### src/rtl/axi4l_pkg.sv
// Shared AXI4-Lite encodings used by the command master and its peers.
package axi4l_pkg;

    typedef logic [1:0] axi_resp_t;

    localparam axi_resp_t AXI_RESP_OKAY   = 2'b00;
    localparam axi_resp_t AXI_RESP_EXOKAY = 2'b01;
    localparam axi_resp_t AXI_RESP_SLVERR = 2'b10;
    localparam axi_resp_t AXI_RESP_DECERR = 2'b11;

    // Unprivileged, secure, data access on every request.
    localparam logic [2:0] AXI_PROT_DEFAULT = 3'b000;

endpackage

### src/rtl/axi4l_cmd_master_if.sv
// AXI4-Lite bus bundle; master modport drives requests, slave modport answers.
interface axi4l_cmd_master_if #(
    parameter int AXI_ADDR_WIDTH = 32,
    parameter int AXI_DATA_WIDTH = 32
);
    import axi4l_pkg::*;

    localparam int STRB_WIDTH = AXI_DATA_WIDTH / 8;

    logic [AXI_ADDR_WIDTH-1:0] awaddr;
    logic [2:0]                awprot;
    logic                      awvalid;
    logic                      awready;

    logic [AXI_DATA_WIDTH-1:0] wdata;
    logic [STRB_WIDTH-1:0]     wstrb;
    logic                      wvalid;
    logic                      wready;

    axi_resp_t                 bresp;
    logic                      bvalid;
    logic                      bready;

    logic [AXI_ADDR_WIDTH-1:0] araddr;
    logic [2:0]                arprot;
    logic                      arvalid;
    logic                      arready;

    logic [AXI_DATA_WIDTH-1:0] rdata;
    axi_resp_t                 rresp;
    logic                      rvalid;
    logic                      rready;

    modport master (
        output awaddr, awprot, awvalid, input awready,
        output wdata, wstrb, wvalid, input wready,
        input bresp, bvalid, output bready,
        output araddr, arprot, arvalid, input arready,
        input rdata, rresp, rvalid, output rready
    );

    modport slave (
        input awaddr, awprot, awvalid, output awready,
        input wdata, wstrb, wvalid, output wready,
        output bresp, bvalid, input bready,
        input araddr, arprot, arvalid, output arready,
        output rdata, rresp, rvalid, input rready
    );

endinterface

### src/rtl/axi4l_cmd_master.sv
// Single-outstanding AXI4-Lite initiator: one command in, one bus transaction,
// one response out. Commands outside the address window finish locally with DECERR.
module axi4l_cmd_master
    import axi4l_pkg::*;
#(
    parameter int                        AXI_ADDR_WIDTH = 32,
    parameter int                        AXI_DATA_WIDTH = 32,
    parameter logic [AXI_ADDR_WIDTH-1:0] AXI_BASE_ADDR  = 32'h0000_0000,
    parameter logic [AXI_ADDR_WIDTH-1:0] AXI_BASE_MASK  = 32'hFFFF_F000
) (
    input  logic                        axi_aclk,
    input  logic                        axi_aresetn,

    input  logic                        cmd_valid,
    output logic                        cmd_ready,
    input  logic                        cmd_write,
    input  logic [AXI_ADDR_WIDTH-1:0]   cmd_addr,
    input  logic [AXI_DATA_WIDTH-1:0]   cmd_wdata,
    input  logic [AXI_DATA_WIDTH/8-1:0] cmd_wstrb,

    output logic                        rsp_valid,
    input  logic                        rsp_ready,
    output logic [AXI_DATA_WIDTH-1:0]   rsp_rdata,
    output axi_resp_t                   rsp_resp,

    output logic                        busy,

    axi4l_cmd_master_if.master          m_axi
);

    typedef enum logic [2:0] {
        IDLE,
        WR_REQ,
        WR_RESP,
        RD_REQ,
        RD_RESP,
        RSP
    } state_t;

    state_t state;
    logic   aw_done;
    logic   w_done;
    logic   in_window;
    logic   aw_hs;
    logic   w_hs;

    assign in_window = (cmd_addr & AXI_BASE_MASK) == (AXI_BASE_ADDR & AXI_BASE_MASK);
    assign aw_hs     = m_axi.awvalid && m_axi.awready;
    assign w_hs      = m_axi.wvalid && m_axi.wready;

    assign m_axi.awprot = AXI_PROT_DEFAULT;
    assign m_axi.arprot = AXI_PROT_DEFAULT;

    // Command/transaction sequencer; every bus and response output is a register here.
    always_ff @(posedge axi_aclk or negedge axi_aresetn) begin
        if (!axi_aresetn) begin
            state         <= IDLE;
            cmd_ready     <= 1'b0;
            busy          <= 1'b0;
            aw_done       <= 1'b0;
            w_done        <= 1'b0;
            rsp_valid     <= 1'b0;
            rsp_rdata     <= '0;
            rsp_resp      <= AXI_RESP_OKAY;
            m_axi.awaddr  <= '0;
            m_axi.awvalid <= 1'b0;
            m_axi.wdata   <= '0;
            m_axi.wstrb   <= '0;
            m_axi.wvalid  <= 1'b0;
            m_axi.bready  <= 1'b0;
            m_axi.araddr  <= '0;
            m_axi.arvalid <= 1'b0;
            m_axi.rready  <= 1'b0;
        end else begin
            case (state)
                IDLE: begin
                    // cmd_ready comes up one edge after reset release and stays up while idle.
                    cmd_ready <= 1'b1;
                    if (cmd_valid && cmd_ready) begin
                        cmd_ready <= 1'b0;
                        busy      <= 1'b1;
                        if (!in_window) begin
                            state     <= RSP;
                            rsp_valid <= 1'b1;
                            rsp_resp  <= AXI_RESP_DECERR;
                            rsp_rdata <= '0;
                        end else if (cmd_write) begin
                            state         <= WR_REQ;
                            m_axi.awaddr  <= cmd_addr;
                            m_axi.wdata   <= cmd_wdata;
                            m_axi.wstrb   <= cmd_wstrb;
                            m_axi.awvalid <= 1'b1;
                            m_axi.wvalid  <= 1'b1;
                            aw_done       <= 1'b0;
                            w_done        <= 1'b0;
                        end else begin
                            state         <= RD_REQ;
                            m_axi.araddr  <= cmd_addr;
                            m_axi.arvalid <= 1'b1;
                        end
                    end
                end

                WR_REQ: begin
                    // AW and W retire independently; B is only opened once both have gone.
                    if (aw_hs) begin
                        m_axi.awvalid <= 1'b0;
                        aw_done       <= 1'b1;
                    end
                    if (w_hs) begin
                        m_axi.wvalid <= 1'b0;
                        w_done       <= 1'b1;
                    end
                    if ((aw_done || aw_hs) && (w_done || w_hs)) begin
                        state        <= WR_RESP;
                        m_axi.bready <= 1'b1;
                    end
                end

                WR_RESP: begin
                    if (m_axi.bvalid) begin
                        state        <= RSP;
                        m_axi.bready <= 1'b0;
                        rsp_valid    <= 1'b1;
                        rsp_resp     <= m_axi.bresp;
                        rsp_rdata    <= '0;
                    end
                end

                RD_REQ: begin
                    if (m_axi.arready) begin
                        state         <= RD_RESP;
                        m_axi.arvalid <= 1'b0;
                        m_axi.rready  <= 1'b1;
                    end
                end

                RD_RESP: begin
                    if (m_axi.rvalid) begin
                        state        <= RSP;
                        m_axi.rready <= 1'b0;
                        rsp_valid    <= 1'b1;
                        rsp_resp     <= m_axi.rresp;
                        rsp_rdata    <= m_axi.rdata;
                    end
                end

                RSP: begin
                    if (rsp_ready) begin
                        state     <= IDLE;
                        rsp_valid <= 1'b0;
                        busy      <= 1'b0;
                        cmd_ready <= 1'b1;
                    end
                end

                default: begin
                    state <= IDLE;
                end
            endcase
        end
    end

endmodule

### src/flat_wrapper.sv
// flat-port wrapper written by rule: the top's interface ports become plain ports
module axi4l_cmd_master_flat import axi4l_pkg::*;
#(
    parameter int                        AXI_ADDR_WIDTH = 32,
    parameter int                        AXI_DATA_WIDTH = 32,
    parameter logic [AXI_ADDR_WIDTH-1:0] AXI_BASE_ADDR  = 32'h0000_0000,
    parameter logic [AXI_ADDR_WIDTH-1:0] AXI_BASE_MASK  = 32'hFFFF_F000
)
  (axi_aclk, axi_aresetn, cmd_valid, cmd_ready, cmd_write, cmd_addr, cmd_wdata, cmd_wstrb, rsp_valid, rsp_ready, rsp_rdata, rsp_resp, busy, m_axi_awaddr, m_axi_awprot, m_axi_awvalid, m_axi_awready, m_axi_wdata, m_axi_wstrb, m_axi_wvalid, m_axi_wready, m_axi_bresp, m_axi_bvalid, m_axi_bready, m_axi_araddr, m_axi_arprot, m_axi_arvalid, m_axi_arready, m_axi_rdata, m_axi_rresp, m_axi_rvalid, m_axi_rready);
  axi4l_cmd_master_if #(.AXI_ADDR_WIDTH(AXI_ADDR_WIDTH), .AXI_DATA_WIDTH(AXI_DATA_WIDTH)) m_axi_i ();
  input  logic axi_aclk;
  input  logic axi_aresetn;
  input  logic cmd_valid;
  output logic cmd_ready;
  input  logic cmd_write;
  input  logic [AXI_ADDR_WIDTH-1:0] cmd_addr;
  input  logic [AXI_DATA_WIDTH-1:0] cmd_wdata;
  input  logic [AXI_DATA_WIDTH/8-1:0] cmd_wstrb;
  output logic rsp_valid;
  input  logic rsp_ready;
  output logic [AXI_DATA_WIDTH-1:0] rsp_rdata;
  output axi_resp_t rsp_resp;
  output logic busy;
  output wire logic [$bits(m_axi_i.awaddr)-1:0] m_axi_awaddr;
  output wire logic [$bits(m_axi_i.awprot)-1:0] m_axi_awprot;
  output wire logic [$bits(m_axi_i.awvalid)-1:0] m_axi_awvalid;
  input wire logic [$bits(m_axi_i.awready)-1:0] m_axi_awready;
  output wire logic [$bits(m_axi_i.wdata)-1:0] m_axi_wdata;
  output wire logic [$bits(m_axi_i.wstrb)-1:0] m_axi_wstrb;
  output wire logic [$bits(m_axi_i.wvalid)-1:0] m_axi_wvalid;
  input wire logic [$bits(m_axi_i.wready)-1:0] m_axi_wready;
  input wire logic [$bits(m_axi_i.bresp)-1:0] m_axi_bresp;
  input wire logic [$bits(m_axi_i.bvalid)-1:0] m_axi_bvalid;
  output wire logic [$bits(m_axi_i.bready)-1:0] m_axi_bready;
  output wire logic [$bits(m_axi_i.araddr)-1:0] m_axi_araddr;
  output wire logic [$bits(m_axi_i.arprot)-1:0] m_axi_arprot;
  output wire logic [$bits(m_axi_i.arvalid)-1:0] m_axi_arvalid;
  input wire logic [$bits(m_axi_i.arready)-1:0] m_axi_arready;
  input wire logic [$bits(m_axi_i.rdata)-1:0] m_axi_rdata;
  input wire logic [$bits(m_axi_i.rresp)-1:0] m_axi_rresp;
  input wire logic [$bits(m_axi_i.rvalid)-1:0] m_axi_rvalid;
  output wire logic [$bits(m_axi_i.rready)-1:0] m_axi_rready;
  assign m_axi_awaddr = m_axi_i.awaddr;
  assign m_axi_awprot = m_axi_i.awprot;
  assign m_axi_awvalid = m_axi_i.awvalid;
  assign m_axi_i.awready = m_axi_awready;
  assign m_axi_wdata = m_axi_i.wdata;
  assign m_axi_wstrb = m_axi_i.wstrb;
  assign m_axi_wvalid = m_axi_i.wvalid;
  assign m_axi_i.wready = m_axi_wready;
  assign m_axi_i.bresp = m_axi_bresp;
  assign m_axi_i.bvalid = m_axi_bvalid;
  assign m_axi_bready = m_axi_i.bready;
  assign m_axi_araddr = m_axi_i.araddr;
  assign m_axi_arprot = m_axi_i.arprot;
  assign m_axi_arvalid = m_axi_i.arvalid;
  assign m_axi_i.arready = m_axi_arready;
  assign m_axi_i.rdata = m_axi_rdata;
  assign m_axi_i.rresp = m_axi_rresp;
  assign m_axi_i.rvalid = m_axi_rvalid;
  assign m_axi_rready = m_axi_i.rready;
  axi4l_cmd_master #(.AXI_ADDR_WIDTH(AXI_ADDR_WIDTH), .AXI_DATA_WIDTH(AXI_DATA_WIDTH), .AXI_BASE_ADDR(AXI_BASE_ADDR), .AXI_BASE_MASK(AXI_BASE_MASK)) u_core (.axi_aclk(axi_aclk), .axi_aresetn(axi_aresetn), .cmd_valid(cmd_valid), .cmd_ready(cmd_ready), .cmd_write(cmd_write), .cmd_addr(cmd_addr), .cmd_wdata(cmd_wdata), .cmd_wstrb(cmd_wstrb), .rsp_valid(rsp_valid), .rsp_ready(rsp_ready), .rsp_rdata(rsp_rdata), .rsp_resp(rsp_resp), .busy(busy), .m_axi(m_axi_i));
endmodule
### config.mk
export PLATFORM = asap7
export DESIGN_NAME = axi4l_cmd_master_flat
export DESIGN_NICKNAME = d
export VERILOG_FILES = /design/src/rtl/axi4l_pkg.sv /design/src/rtl/axi4l_cmd_master_if.sv /design/src/rtl/axi4l_cmd_master.sv /design/src/flat_wrapper.sv
export SDC_FILE = /design/constraint.sdc
export NUM_CORES = 1
export LEC_CHECK = 0
export ABC_AREA = 1
export BUFFER_PORTS_ARGS = -buffer_cell BUFx2_ASAP7_75t_R
export CAP_MARGIN = 30
export CORE_MARGIN = 1
export CORE_UTILIZATION = 45
export CORNER = TC
export CTS_BUF_LIST = BUFx8_ASAP7_75t_R
export DETAILED_ROUTE_END_ITERATION = 12
export GPL_TIMING_DRIVEN = 1
export HOLD_SLACK_MARGIN = 3.0
export PLACE_DENSITY = 0.7
export REMOVE_ABC_BUFFERS = 1
export SETUP_SLACK_MARGIN = 15.0
export SLEW_MARGIN = 20
export SYNTH_ARGS = -nofsm -noshare
export SYNTH_HDL_FRONTEND = slang
export SYNTH_SLANG_ARGS = --single-unit
### constraint.sdc
# times in ps, capacitances in fF
create_clock -name axi_aclk -period 480 [get_ports axi_aclk]
set_clock_uncertainty 5 [all_clocks]
set_input_delay 96 -clock axi_aclk [delete_from_list [all_inputs] [get_ports axi_aclk]]
set_output_delay 96 -clock axi_aclk [all_outputs]
set_load 5 [all_outputs]
==> results.py, run 1 <==
metrics = {
    "drt": {
        "avgRoutedWirePerCell_um": 1.75,
        "vias_per_cell": 5.84,
        "wl_m3_mm": 1.07,
        "wirelength_mm": 2.25,
        "num_vias": 7519,
        "drt_iter0_markers": 126,
        "wirelength_m2_um": 799,
        "remaining_drc_errors": 0,
        "drt.antenna.violating_nets": 0,
        "dr.pass1.iters": 3,
        "route.m4.wl_um": 204,
    },
    "clock_tree": {
        "postCtsSetupBuffers": 0,
        "clk_pin_slew_ps": 24,
        "hold_buffers": 0,
        "clockBufferDepth": 2,
        "clk_latency_ps": 65,
        "cts_resized": 0,
        "cts_tree": "built",
        "ctsHtreeMaxLevel": 4,
        "cts_sinks": 147,
        "cts-buffers-inserted": 17,
        "clockRootBuffer": "BUFx8",
    },
    "critical_path": {
        "critical_path.top_delay_family": "simple AND/OR/NAND/NOR gates",
        "worst-r2r-setup-slack_ps": 71,
        "cp_slowest_stage_delay_ps": 110,
        "reg2reg_depth": 7,
        "critPathBufInv": 2,
        "crit_arrival_ps": 448,
        "worstReg2RegStart": "u_core.state[2]$_DFFE_PN0P_",
        "cp_cell_sequence": "NAND3x2 > INVx2 > AND3x1 > NAND2x2 > BUFx10 > NAND2x1 > OA21x2",
        "required_ps": 520,
        "r2r_end": "u_core.m_axi.wdata[22]$_DFFE_PN0P_",
        "cp_max_fo": 72,
        "crit_path_end_kind": "flip-flop",
        "cp_slowest_cell": "DFFASRHQNx1",
        "worstSetupPathType": "reg -> reg",
        "cp-start-kind": "flip-flop",
    },
    "die": {
        "dieWidth_um": 17.7,
        "core_um2": 241,
        "io_pins": 262,
        "initial_core_util": 0.460,
        "dieArea_um2": 313,
        "die_h_um": 17.7,
        "rows": 57,
    },
    "logic_synthesis": {
        "synthCells": 768,
        "ys_seq_area_frac": 0.502,
        "synth_cell_type_count": 26,
        "ys_ff_latch": 147,
        "ys_async_sr_fraction": 1.00,
        "synth_ff_type": "DFFASRHQNx1",
        "synthesis.area_per_instance_um2": 0.144,
        "ys.warnings.count": 1,
        "mappedNetlistArea_um2": 111,
    },
    "sta": {
        "hold_viol": 0,
        "slew_viol_final": 0,
        "hold_ws_ps": 33.9,
        "relSlewSlack": 0.177,
        "setup_violations": 0,
        "fmax_ghz": 2.45,
        "min_period_ps": 409,
        "rsz0062_at_grt": "no",
        "period_share": 0.851,
        "max_slew.worst_pin.slew_ps": 263,
        "setup_tns_ps": 0,
    },
    "global_route": {
        "grt_overflow": 0,
        "grt_pass1_wl_mm": 3.54,
        "track_usage": 0.0870,
        "grt_pass1_vias": 7046,
        "grt_max_degree": 111,
    },
    "power_and_ir_drop": {
        "p_comb_frac": 0.525,
        "switching_power_uw": 743,
        "peakVddDrop_mv": 5.23,
        "p_seq_frac": 0.258,
        "leakage_uw": 0.109,
        "p_clk_frac": 0.217,
        "p_sw_frac": 0.489,
        "total_power_uw": 1520,
        "p_int_uw": 777,
        "powerDensity_nw_per_um2": 10600,
    },
    "status": {
        "status": "finished, final reports clean",
    },
    "placement": {
        "place.port_buffers": 255,
        "place_hpwl_mm": 1.68,
        "dpl_cell_area_um2": 137,
        "place_congestion": 0.550,
    },
    "layout": {
        "drive_gt1_frac": 0.394,
        "fin_util": 0.596,
        "fin_nets": 1274,
        "fin_area_um2": 144,
        "antenna_cells": 0,
        "area_growth_pct": 29.5,
        "final_cell_mix": "254 x BUFx2, 172 x INVx1, 147 x DFFASRHQNx1, 147 x TIEHIx1, 77 x AND2x2",
        "layout_commonest_cell": "BUFx2",
    },
    "run": {
        "drv_cap": 0,
    },
    "hold_path": {
        "hp-class": "in -> async",
    },
}
cells by family (layout without fill, tap and decap cells):
kind of cell           Yosys count  in the layout  share of synthesized area
buffers and inverters          218            472                      0.103
other                            2            153                   0.000788
DFF                            147            147                      0.502
and+or+nand+nor                265            265                      0.261
AOI/OAI and AO/OA              136            136                      0.133
state kept, by name (all words and copies together) (netlist names), 2 cells and up:
| name | count |
|---|---|
| u_core.m_axi.araddr | 32 |
| u_core.m_axi.awaddr | 32 |
| u_core.m_axi.wdata | 32 |
| u_core.m_axi.wstrb | 4 |
| u_core.rsp_rdata | 32 |
| u_core.rsp_resp | 2 |
| u_core.state | 3 |
worst max-delay path by stage:
stage	startpoint	end	slack, ps	depth (start not counted)
final	u_core.state[2]$_DFFE_PN0P_	u_core.m_axi.wdata[22]$_DFFE_PN0P_	71	7
after floorplan	u_core.state[0]$_DFFE_PN0P_	u_core.rsp_rdata[10]$_DFFE_PN0P_	-101	6
after CTS	u_core.state[2]$_DFFE_PN0P_	u_core.m_axi.wdata[24]$_DFFE_PN0P_	98	6
after global placement	cmd_addr[14]	u_core.m_axi.wstrb[0]$_DFFE_PN0P_	108	9
after global routing	u_core.state[2]$_DFFE_PN0P_	u_core.m_axi.wdata[22]$_DFFE_PN0P_	73	7
after detailed placement	u_core.state[2]$_DFFE_PN0P_	u_core.m_axi.wdata[4]$_DFFE_PN0P_	102	6
stage by stage:
stage / setup WS, ps / cells
CTS: 97.5 / 1287
global route: 72.7 / 1287
detailed placement: 102 / 1255
floorplan: -101 / 877
finish: 71.4 / 1287
global placement: 108 / 1255
layout make-up:
cell class	count	area, um^2
Fill cell	1391	97.3
Sequential cell	147	55.7
Multi-Input combinational cell	401	43.7
Timing Repair Buffer	264	19.8
Inverter	176	7.80
Tie cell	153	6.69
Clock inverter	15	3.76
Tap cell	114	3.32
Clock buffer	17	2.97
power groups by stage:
stage | Clock (uW) | Sequential (uW) | Combinational [uW]
global route | 345 | 396 | 833
CTS | 335 | 393 | 803
floorplan | 0 | 398 | 672
detailed placement | 0 | 402 | 802
finish | 330 | 393 | 798
global placement | 0 | 400 | 798
Yosys cell counts (2+ instances only):
cell | instances | share of area
AND2x2 | 77 | 0.061
AND3x1 | 3 | 0.0024
AO21x1 | 20 | 0.016
AOI21x1 | 39 | 0.041
BUFx2 | 24 | 0.016
BUFx3 | 12 | 0.0095
BUFx6f | 6 | 0.0079
DFFASRHQNx1 | 147 | 0.50
INVx1 | 172 | 0.068
INVx2 | 2 | 0.0011
NAND2x1 | 58 | 0.046
NAND2x2 | 5 | 0.0066
NAND3x1 | 7 | 0.010
NAND3x2 | 2 | 0.0053
NOR2x1 | 38 | 0.030
NOR2x2 | 33 | 0.043
NOR3x1 | 36 | 0.052
OA21x2 | 39 | 0.036
OAI21x1 | 37 | 0.039
OR2x2 | 5 | 0.0039
worst register-to-register path: stages, from the launching register on:
cell,delay [ps]
DFFASRHQNx1,110
NAND3x2,43
INVx2,27
AND3x1,35
NAND2x2,25
BUFx10,46
NAND2x1,72
OA21x2,26
metal layers:
metal | up-vias | global-route usage | share of wire
M4 | 184 | 0.0370 | 0.091
M1 | 2911 | - | -
M2 | 4007 | 0.182 | 0.36
M7 | - | 0 | 0
M5 | 0 | 0.0437 | 0.077
M3 | 417 | 0.168 | 0.48
M6 | 0 | 0 | 0
No activity file was read; power rests on OpenSTA's default activity.
==> run 2, diff against run 1 <==
- ABC_AREA: 1 -> unset
- PLACE_DENSITY: 0.7 -> 0.72
==> run 2 against run 1 <==
  * Clock-buffer cell count unchanged
  * First-iteration DRC count rose by 69%
  * Critical path depth is the same
  * Largest cell class unchanged
==> results.py, run 2 <==
metrics = {
    "status": {
        "status": "finished, final reports clean",
    },
    "layout": {
        "regArea_um2": 55.7,
        "final_cell_mix": "254 x BUFx2, 151 x INVx1, 147 x DFFASRHQNx1, 147 x TIEHIx1, 66 x NAND2x1",
        "final_cells": 1146,
        "antenna_cells": 0,
        "layout_commonest_cell": "BUFx2",
        "fin_area_um2": 125,
        "fill_cells": 1127,
        "fin_nets": 1141,
        "area_growth_pct": 32.5,
        "multiInputGateArea_um2": 27.7,
        "drive_gt1_frac": 0.393,
    },
    "drt": {
        "drt_iter0_markers": 213,
        "avgRoutedWirePerCell_um": 1.83,
        "wirelength_mm": 2.10,
        "num_vias": 6870,
        "remaining_drc_errors": 0,
        "vias_per_cell": 5.99,
        "drt.antenna.violating_nets": 0,
        "dr.pass1.iters": 3,
    },
    "critical_path": {
        "cp-start-kind": "flip-flop",
        "crit_path_end_kind": "flip-flop",
        "cp_max_fo": 37,
        "crit_arrival_ps": 436,
        "required_ps": 520,
        "worstSetupPathType": "reg -> reg",
    },
    "placement": {
        "dpl_cell_area_um2": 120,
        "placed_cells": 1114,
        "place_congestion": 0.567,
        "place.port_buffers": 255,
        "place_hpwl_mm": 1.59,
    },
    "sta": {
        "rsz0062_at_grt": "no",
        "hold_viol": 0,
        "fmax_ghz": 2.52,
        "hold_ws_ps": 37.8,
        "setup_violations": 0,
        "min_period_ps": 397,
        "slew_viol_final": 0,
        "period_share": 0.826,
        "max_slew.worst_pin.slew_ps": 227,
        "setup_tns_ps": 0,
        "relSlewSlack": 0.291,
    },
    "run": {
        "drv_cap": 0,
    },
    "hold_path": {
        "hp-class": "in -> reg",
    },
    "logic_synthesis": {
        "synth_top_cell_area_share": 0.590,
        "mappedNetlistArea_um2": 94.4,
        "yosys.cell_count.top_type": "INVx1",
        "synthTopCellsByCount": "150 x INVx1, 147 x DFFASRHQNx1, 66 x NAND2x1",
        "synth_ff_type": "DFFASRHQNx1",
        "synthCells": 631,
        "synth_area_leaders": "DFFASRHQNx1 59%, INVx1 7.0%, OA21x2 6.8%",
        "ys.warnings.count": 1,
        "synthesis.area_per_instance_um2": 0.150,
        "synth_cell_type_count": 27,
        "ys_async_sr_fraction": 1.00,
        "synth_top_area_cell": "DFFASRHQNx1",
        "ys_ff_latch": 147,
        "ys_seq_area_frac": 0.590,
    },
    "power_and_ir_drop": {
        "powerDensity_nw_per_um2": 7680,
        "peakVddDrop_mv": 3.91,
        "leakage_uw": 0.103,
    },
    "die": {
        "core_um2": 206,
        "die_h_um": 16.5,
        "initial_core_util": 0.457,
        "rows": 53,
        "io_pins": 262,
        "dieWidth_um": 16.5,
        "dieArea_um2": 272,
    },
    "clock_tree": {
        "cts-buffers-inserted": 17,
        "cts_sinks": 147,
        "ctsHtreeMaxLevel": 4,
        "clockBufferDepth": 2,
        "clockRootBuffer": "BUFx8",
        "postCtsSetupBuffers": 0,
        "clk_pin_slew_ps": 19,
        "cts_resized": 0,
        "clk_latency_ps": 63,
        "hold_buffers": 0,
        "cts_tree": "built",
    },
    "global_route": {
        "grt_pass1_vias": 6544,
        "track_usage": 0.0941,
        "grt_max_degree": 65,
        "grt_pass1_wl_mm": 3.24,
        "grt_overflow": 0,
    },
}
==> run 2: logic make-up after synthesis <==
logic type             count (synthesis)  share of synthesized area
buffers and inverters                191                      0.115
AO/OA/AOI/OAI                        118                      0.125
other                                  2                   0.000927
AND/OR/NAND/NOR                      173                      0.169
flip-flops                           147                      0.590
==> run 2: power breakdown <==
part	leakage, uW	internal (uW)	switching [uW]
logic	0.0716	115	222
registers	0.0254	309	17.2
clock network	0.00596	139	158
==> run 2: final timing paths <==
kind | from | to | slack [ps] | cells past startpoint
setup reg to reg | u_core.state[1]$_DFFE_PN0P_ | u_core.rsp_rdata[22]$_DFFE_PN0P_ | 83 | 7
min in group asynchronous | axi_aresetn | u_core.w_done$_DFFE_PN0P_ | 40 | 1
hold reg to reg | u_core.m_axi.arvalid$_DFFE_PN0P_ | u_core.m_axi.arvalid$_DFFE_PN0P_ | 52 | 1
max in group asynchronous | axi_aresetn | u_core.m_axi.wdata[11]$_DFFE_PN0P_ | 303 | 2
setup / recovery | u_core.state[1]$_DFFE_PN0P_ | u_core.rsp_rdata[22]$_DFFE_PN0P_ | 83 | 7
hold / removal | m_axi_wready | u_core.m_axi.wvalid$_DFFE_PN0P_ | 38 | 2
==> run 2: layout make-up <==
| type | count | area share |
|---|---|---|
| clock buffer | 17 | 0.0238 |
| clock inverter | 15 | 0.0174 |
| inverter | 150 | 0.0525 |
| multi-input combinational | 291 | 0.222 |
| sequential | 147 | 0.446 |
| tap | 106 | 0.0247 |
| tie | 153 | 0.0535 |
| timing repair buffer | 267 | 0.161 |
==> run 2: worst max-delay path, cell delays in order (launching register included) <==
cell and delay, ps:
DFFASRHQNx1 93, INVx1 39, NAND2x1 37, OR3x1 28, AND5x1 45, BUFx3 54
AND4x1 44, AO21x1 18
==> run 2: metrics by stage <==
step / setup slack [ps] / power (uW) / util
2_1_floorplan: -194 / 573 / -
3_3_place_gp: 59.8 / 667 / 0.581
3_5_place_dp: 55.2 / 669 / 0.581
4_1_cts: 96.3 / 963 / 0.606
5_1_grt: 75.0 / 990 / 0.606
6_report: 83.3 / 961 / 0.606
==> run 2: routing by layer <==
| metal | routed length, um | track usage |
|---|---|---|
| M3 | 943 | 0.173 |
| M6 | 0 | 0 |
| M5 | 185 | 0.0484 |
| M2 | 698 | 0.199 |
| M4 | 271 | 0.0487 |
| M7 | 0 | 0 |
==> run 3, diff against run 2 <==
- ABC_AREA: unset -> 1
- PLACE_DENSITY: 0.72 -> 0.73
- clock period: 480 -> 319 ps (I/O delays scaled with it)
==> run 3 against run 2 <==
  * Sequential share of layout area is 6.5 points lower
  * Non-clock buffer count is 27 higher
  * Worst setup slack worse by 62 ps
  * Clock power is 50% higher
  * Clock-buffer cell count stayed put
  * Worst hold slack worse by 30 ps
  * Register-to-register slack worse by 62 ps
  * Sequential cell count stayed put
  * Power is 140% higher
  * Utilization is 0.079 points higher
  * Combinational power grew to 3.9 times the previous value
==> results.py, run 3 (synthesized netlist as in run 1, its figures left out) <==
metrics = {
    "critical_path": {
        "cp_slowest_cell": "DFFASRHQNx1",
        "critical_path.top_delay_family": "buffers and inverters",
        "worstSetupPathType": "reg -> reg",
        "cp_cell_sequence": "BUFx3 > INVx3 > NAND3x2 > NOR2x2 > NOR2x2 > NAND2x2 > AOI21x1 > BUFx6f > BUFx4f > AOI21x1 > NOR2x2",
        "crit_path_end_kind": "flip-flop",
        "critPathBufInv": 4,
        "cp_max_fo": 6,
        "crit_arrival_ps": 338,
        "required_ps": 359,
        "cp-start-kind": "flip-flop",
        "critPathMostFrequentCell": "NOR2x2",
        "cp_slowest_stage_delay_ps": 61,
    },
    "die": {
        "dieArea_um2": 313,
        "core_um2": 241,
        "dieWidth_um": 17.7,
        "initial_core_util": 0.460,
        "io_pins": 262,
        "rows": 57,
        "die_h_um": 17.7,
    },
    "layout": {
        "antenna_cells": 0,
        "drive_gt1_frac": 0.409,
        "fin_util": 0.607,
        "fin_nets": 1304,
        "final_cell_mix": "254 x BUFx2, 172 x INVx1, 147 x DFFASRHQNx1, 147 x TIEHIx1, 77 x AND2x2",
        "area_growth_pct": 31.8,
        "layout_commonest_cell": "BUFx2",
        "final_cells": 1316,
    },
    "sta": {
        "max_slew.worst_pin.slew_ps": 116,
        "relSlewSlack": 0.636,
        "min_period_ps": 298,
        "rsz0062_at_grt": "yes",
        "hold_viol": 0,
        "period_share": 0.934,
        "setup_violations": 0,
        "slew_viol_final": 0,
        "hold_ws_ps": 7.94,
        "fmax_ghz": 3.36,
        "setup_tns_ps": 0,
    },
    "global_route": {
        "grt_overflow": 0,
        "track_usage": 0.0900,
        "grt_pass1_vias": 7422,
        "grt_max_degree": 42,
        "grt_pass1_wl_mm": 3.67,
    },
    "clock_tree": {
        "clk_latency_ps": 64,
        "cts-buffers-inserted": 17,
        "clk_pin_slew_ps": 19,
        "clockRootBuffer": "BUFx8",
        "cts_tree": "built",
        "hold_buffers": 0,
        "cts_sinks": 147,
        "ctsHtreeMaxLevel": 4,
        "clockBufferDepth": 2,
    },
    "placement": {
        "placed_cells": 1278,
        "place_hpwl_mm": 1.79,
        "place_congestion": 0.550,
        "place.port_buffers": 255,
    },
    "power_and_ir_drop": {
        "leakage_uw": 0.114,
        "total_power_uw": 2340,
        "peakVddDrop_mv": 7.77,
        "powerDensity_nw_per_um2": 16000,
    },
    "drt": {
        "dr.pass1.iters": 3,
        "drt_iter0_markers": 134,
        "wirelength_mm": 2.30,
        "remaining_drc_errors": 0,
        "vias_per_cell": 5.82,
        "avgRoutedWirePerCell_um": 1.75,
        "drt.antenna.violating_nets": 0,
        "num_vias": 7661,
    },
    "run": {
        "drv_cap": 0,
    },
    "status": {
        "status": "finished, final reports clean",
    },
    "hold_path": {
        "hp-class": "in -> async",
    },
}
[run 3: final timing paths]
| kind | startpoint | to | slack (ps) | cells after the start |
|---|---|---|---|---|
| setup reg to reg | u_core.state[1]$_DFFE_PN0P_ | u_core.rsp_rdata[25]$_DFFE_PN0P_ | 21 | 11 |
| hold reg to reg | u_core.m_axi.araddr[5]$_DFFE_PN0P_ | u_core.m_axi.araddr[5]$_DFFE_PN0P_ | 60 | 3 |
| setup / recovery | u_core.state[1]$_DFFE_PN0P_ | u_core.rsp_rdata[25]$_DFFE_PN0P_ | 21 | 11 |
| min in group axi_aclk | cmd_addr[8] | u_core.m_axi.araddr[8]$_DFFE_PN0P_ | 15 | 3 |
| max in group asynchronous | axi_aresetn | u_core.m_axi.awaddr[11]$_DFFE_PN0P_ | 201 | 2 |
| hold / removal | axi_aresetn | u_core.rsp_rdata[27]$_DFFE_PN0P_ | 8 | 1 |
[run 3: worst reg2reg max path, stage delays in order, from the launching register on]
cell and delay (ps):
DFFASRHQNx1 61, BUFx3 25, INVx3 14, NAND3x2 25, NOR2x2 23, NOR2x2 16
NAND2x2 12, AOI21x1 16, BUFx6f 24, BUFx4f 28, AOI21x1 16, NOR2x2 14
[run 3: per-layer routing]
metal / global-route usage / routed length (um) / vias up
M2: 0.183 / 785 / 4058
M3: 0.179 / 1130 / 454
M5: 0.0413 / 160 / 2
M6: 0 / 0 / 2
M1: - / - / 2970
M4: 0.0412 / 223 / 175
M7: 0 / 0 / -
[run 3: through the flow]
| step | area (um^2) | worst slack [ps] |
|---|---|---|
| finish | 146 | 21.0 |
| global route | 146 | 12.7 |
| CTS | 145 | 15.0 |
| detailed placement | 140 | 10.8 |
| global placement | 140 | 14.5 |
| floorplan | 114 | -262 |
[run 3: area by class of cell]
cell class              instances  area, um^2
multi-input cells             401        43.8
well taps                     114        3.32
clock inverters                14        2.70
fillers                      1304        94.7
flip-flops and latches        147        55.7
inverters                     176        7.80
clock buffers                  17        2.97
repair buffers                294        23.2
tie cells                     153        6.69
[run 3: power by group]
group / leakage (uW) / switching, uW / total, uW / internal, uW
sequential: 0.0247 / 25.5 / 574 / 549
clock: 0.00584 / 239 / 446 / 208
combinational: 0.0831 / 844 / 1320 / 478
total: 0.114 / 1110 / 2340 / 1230
[run 3: timing repair]
action	4_1_cts	5_1_grt
resized for setup	2	7
setup endpoints to repair	4	86
cloned	0	1
setup buffers	0	6
pin swaps	0	3
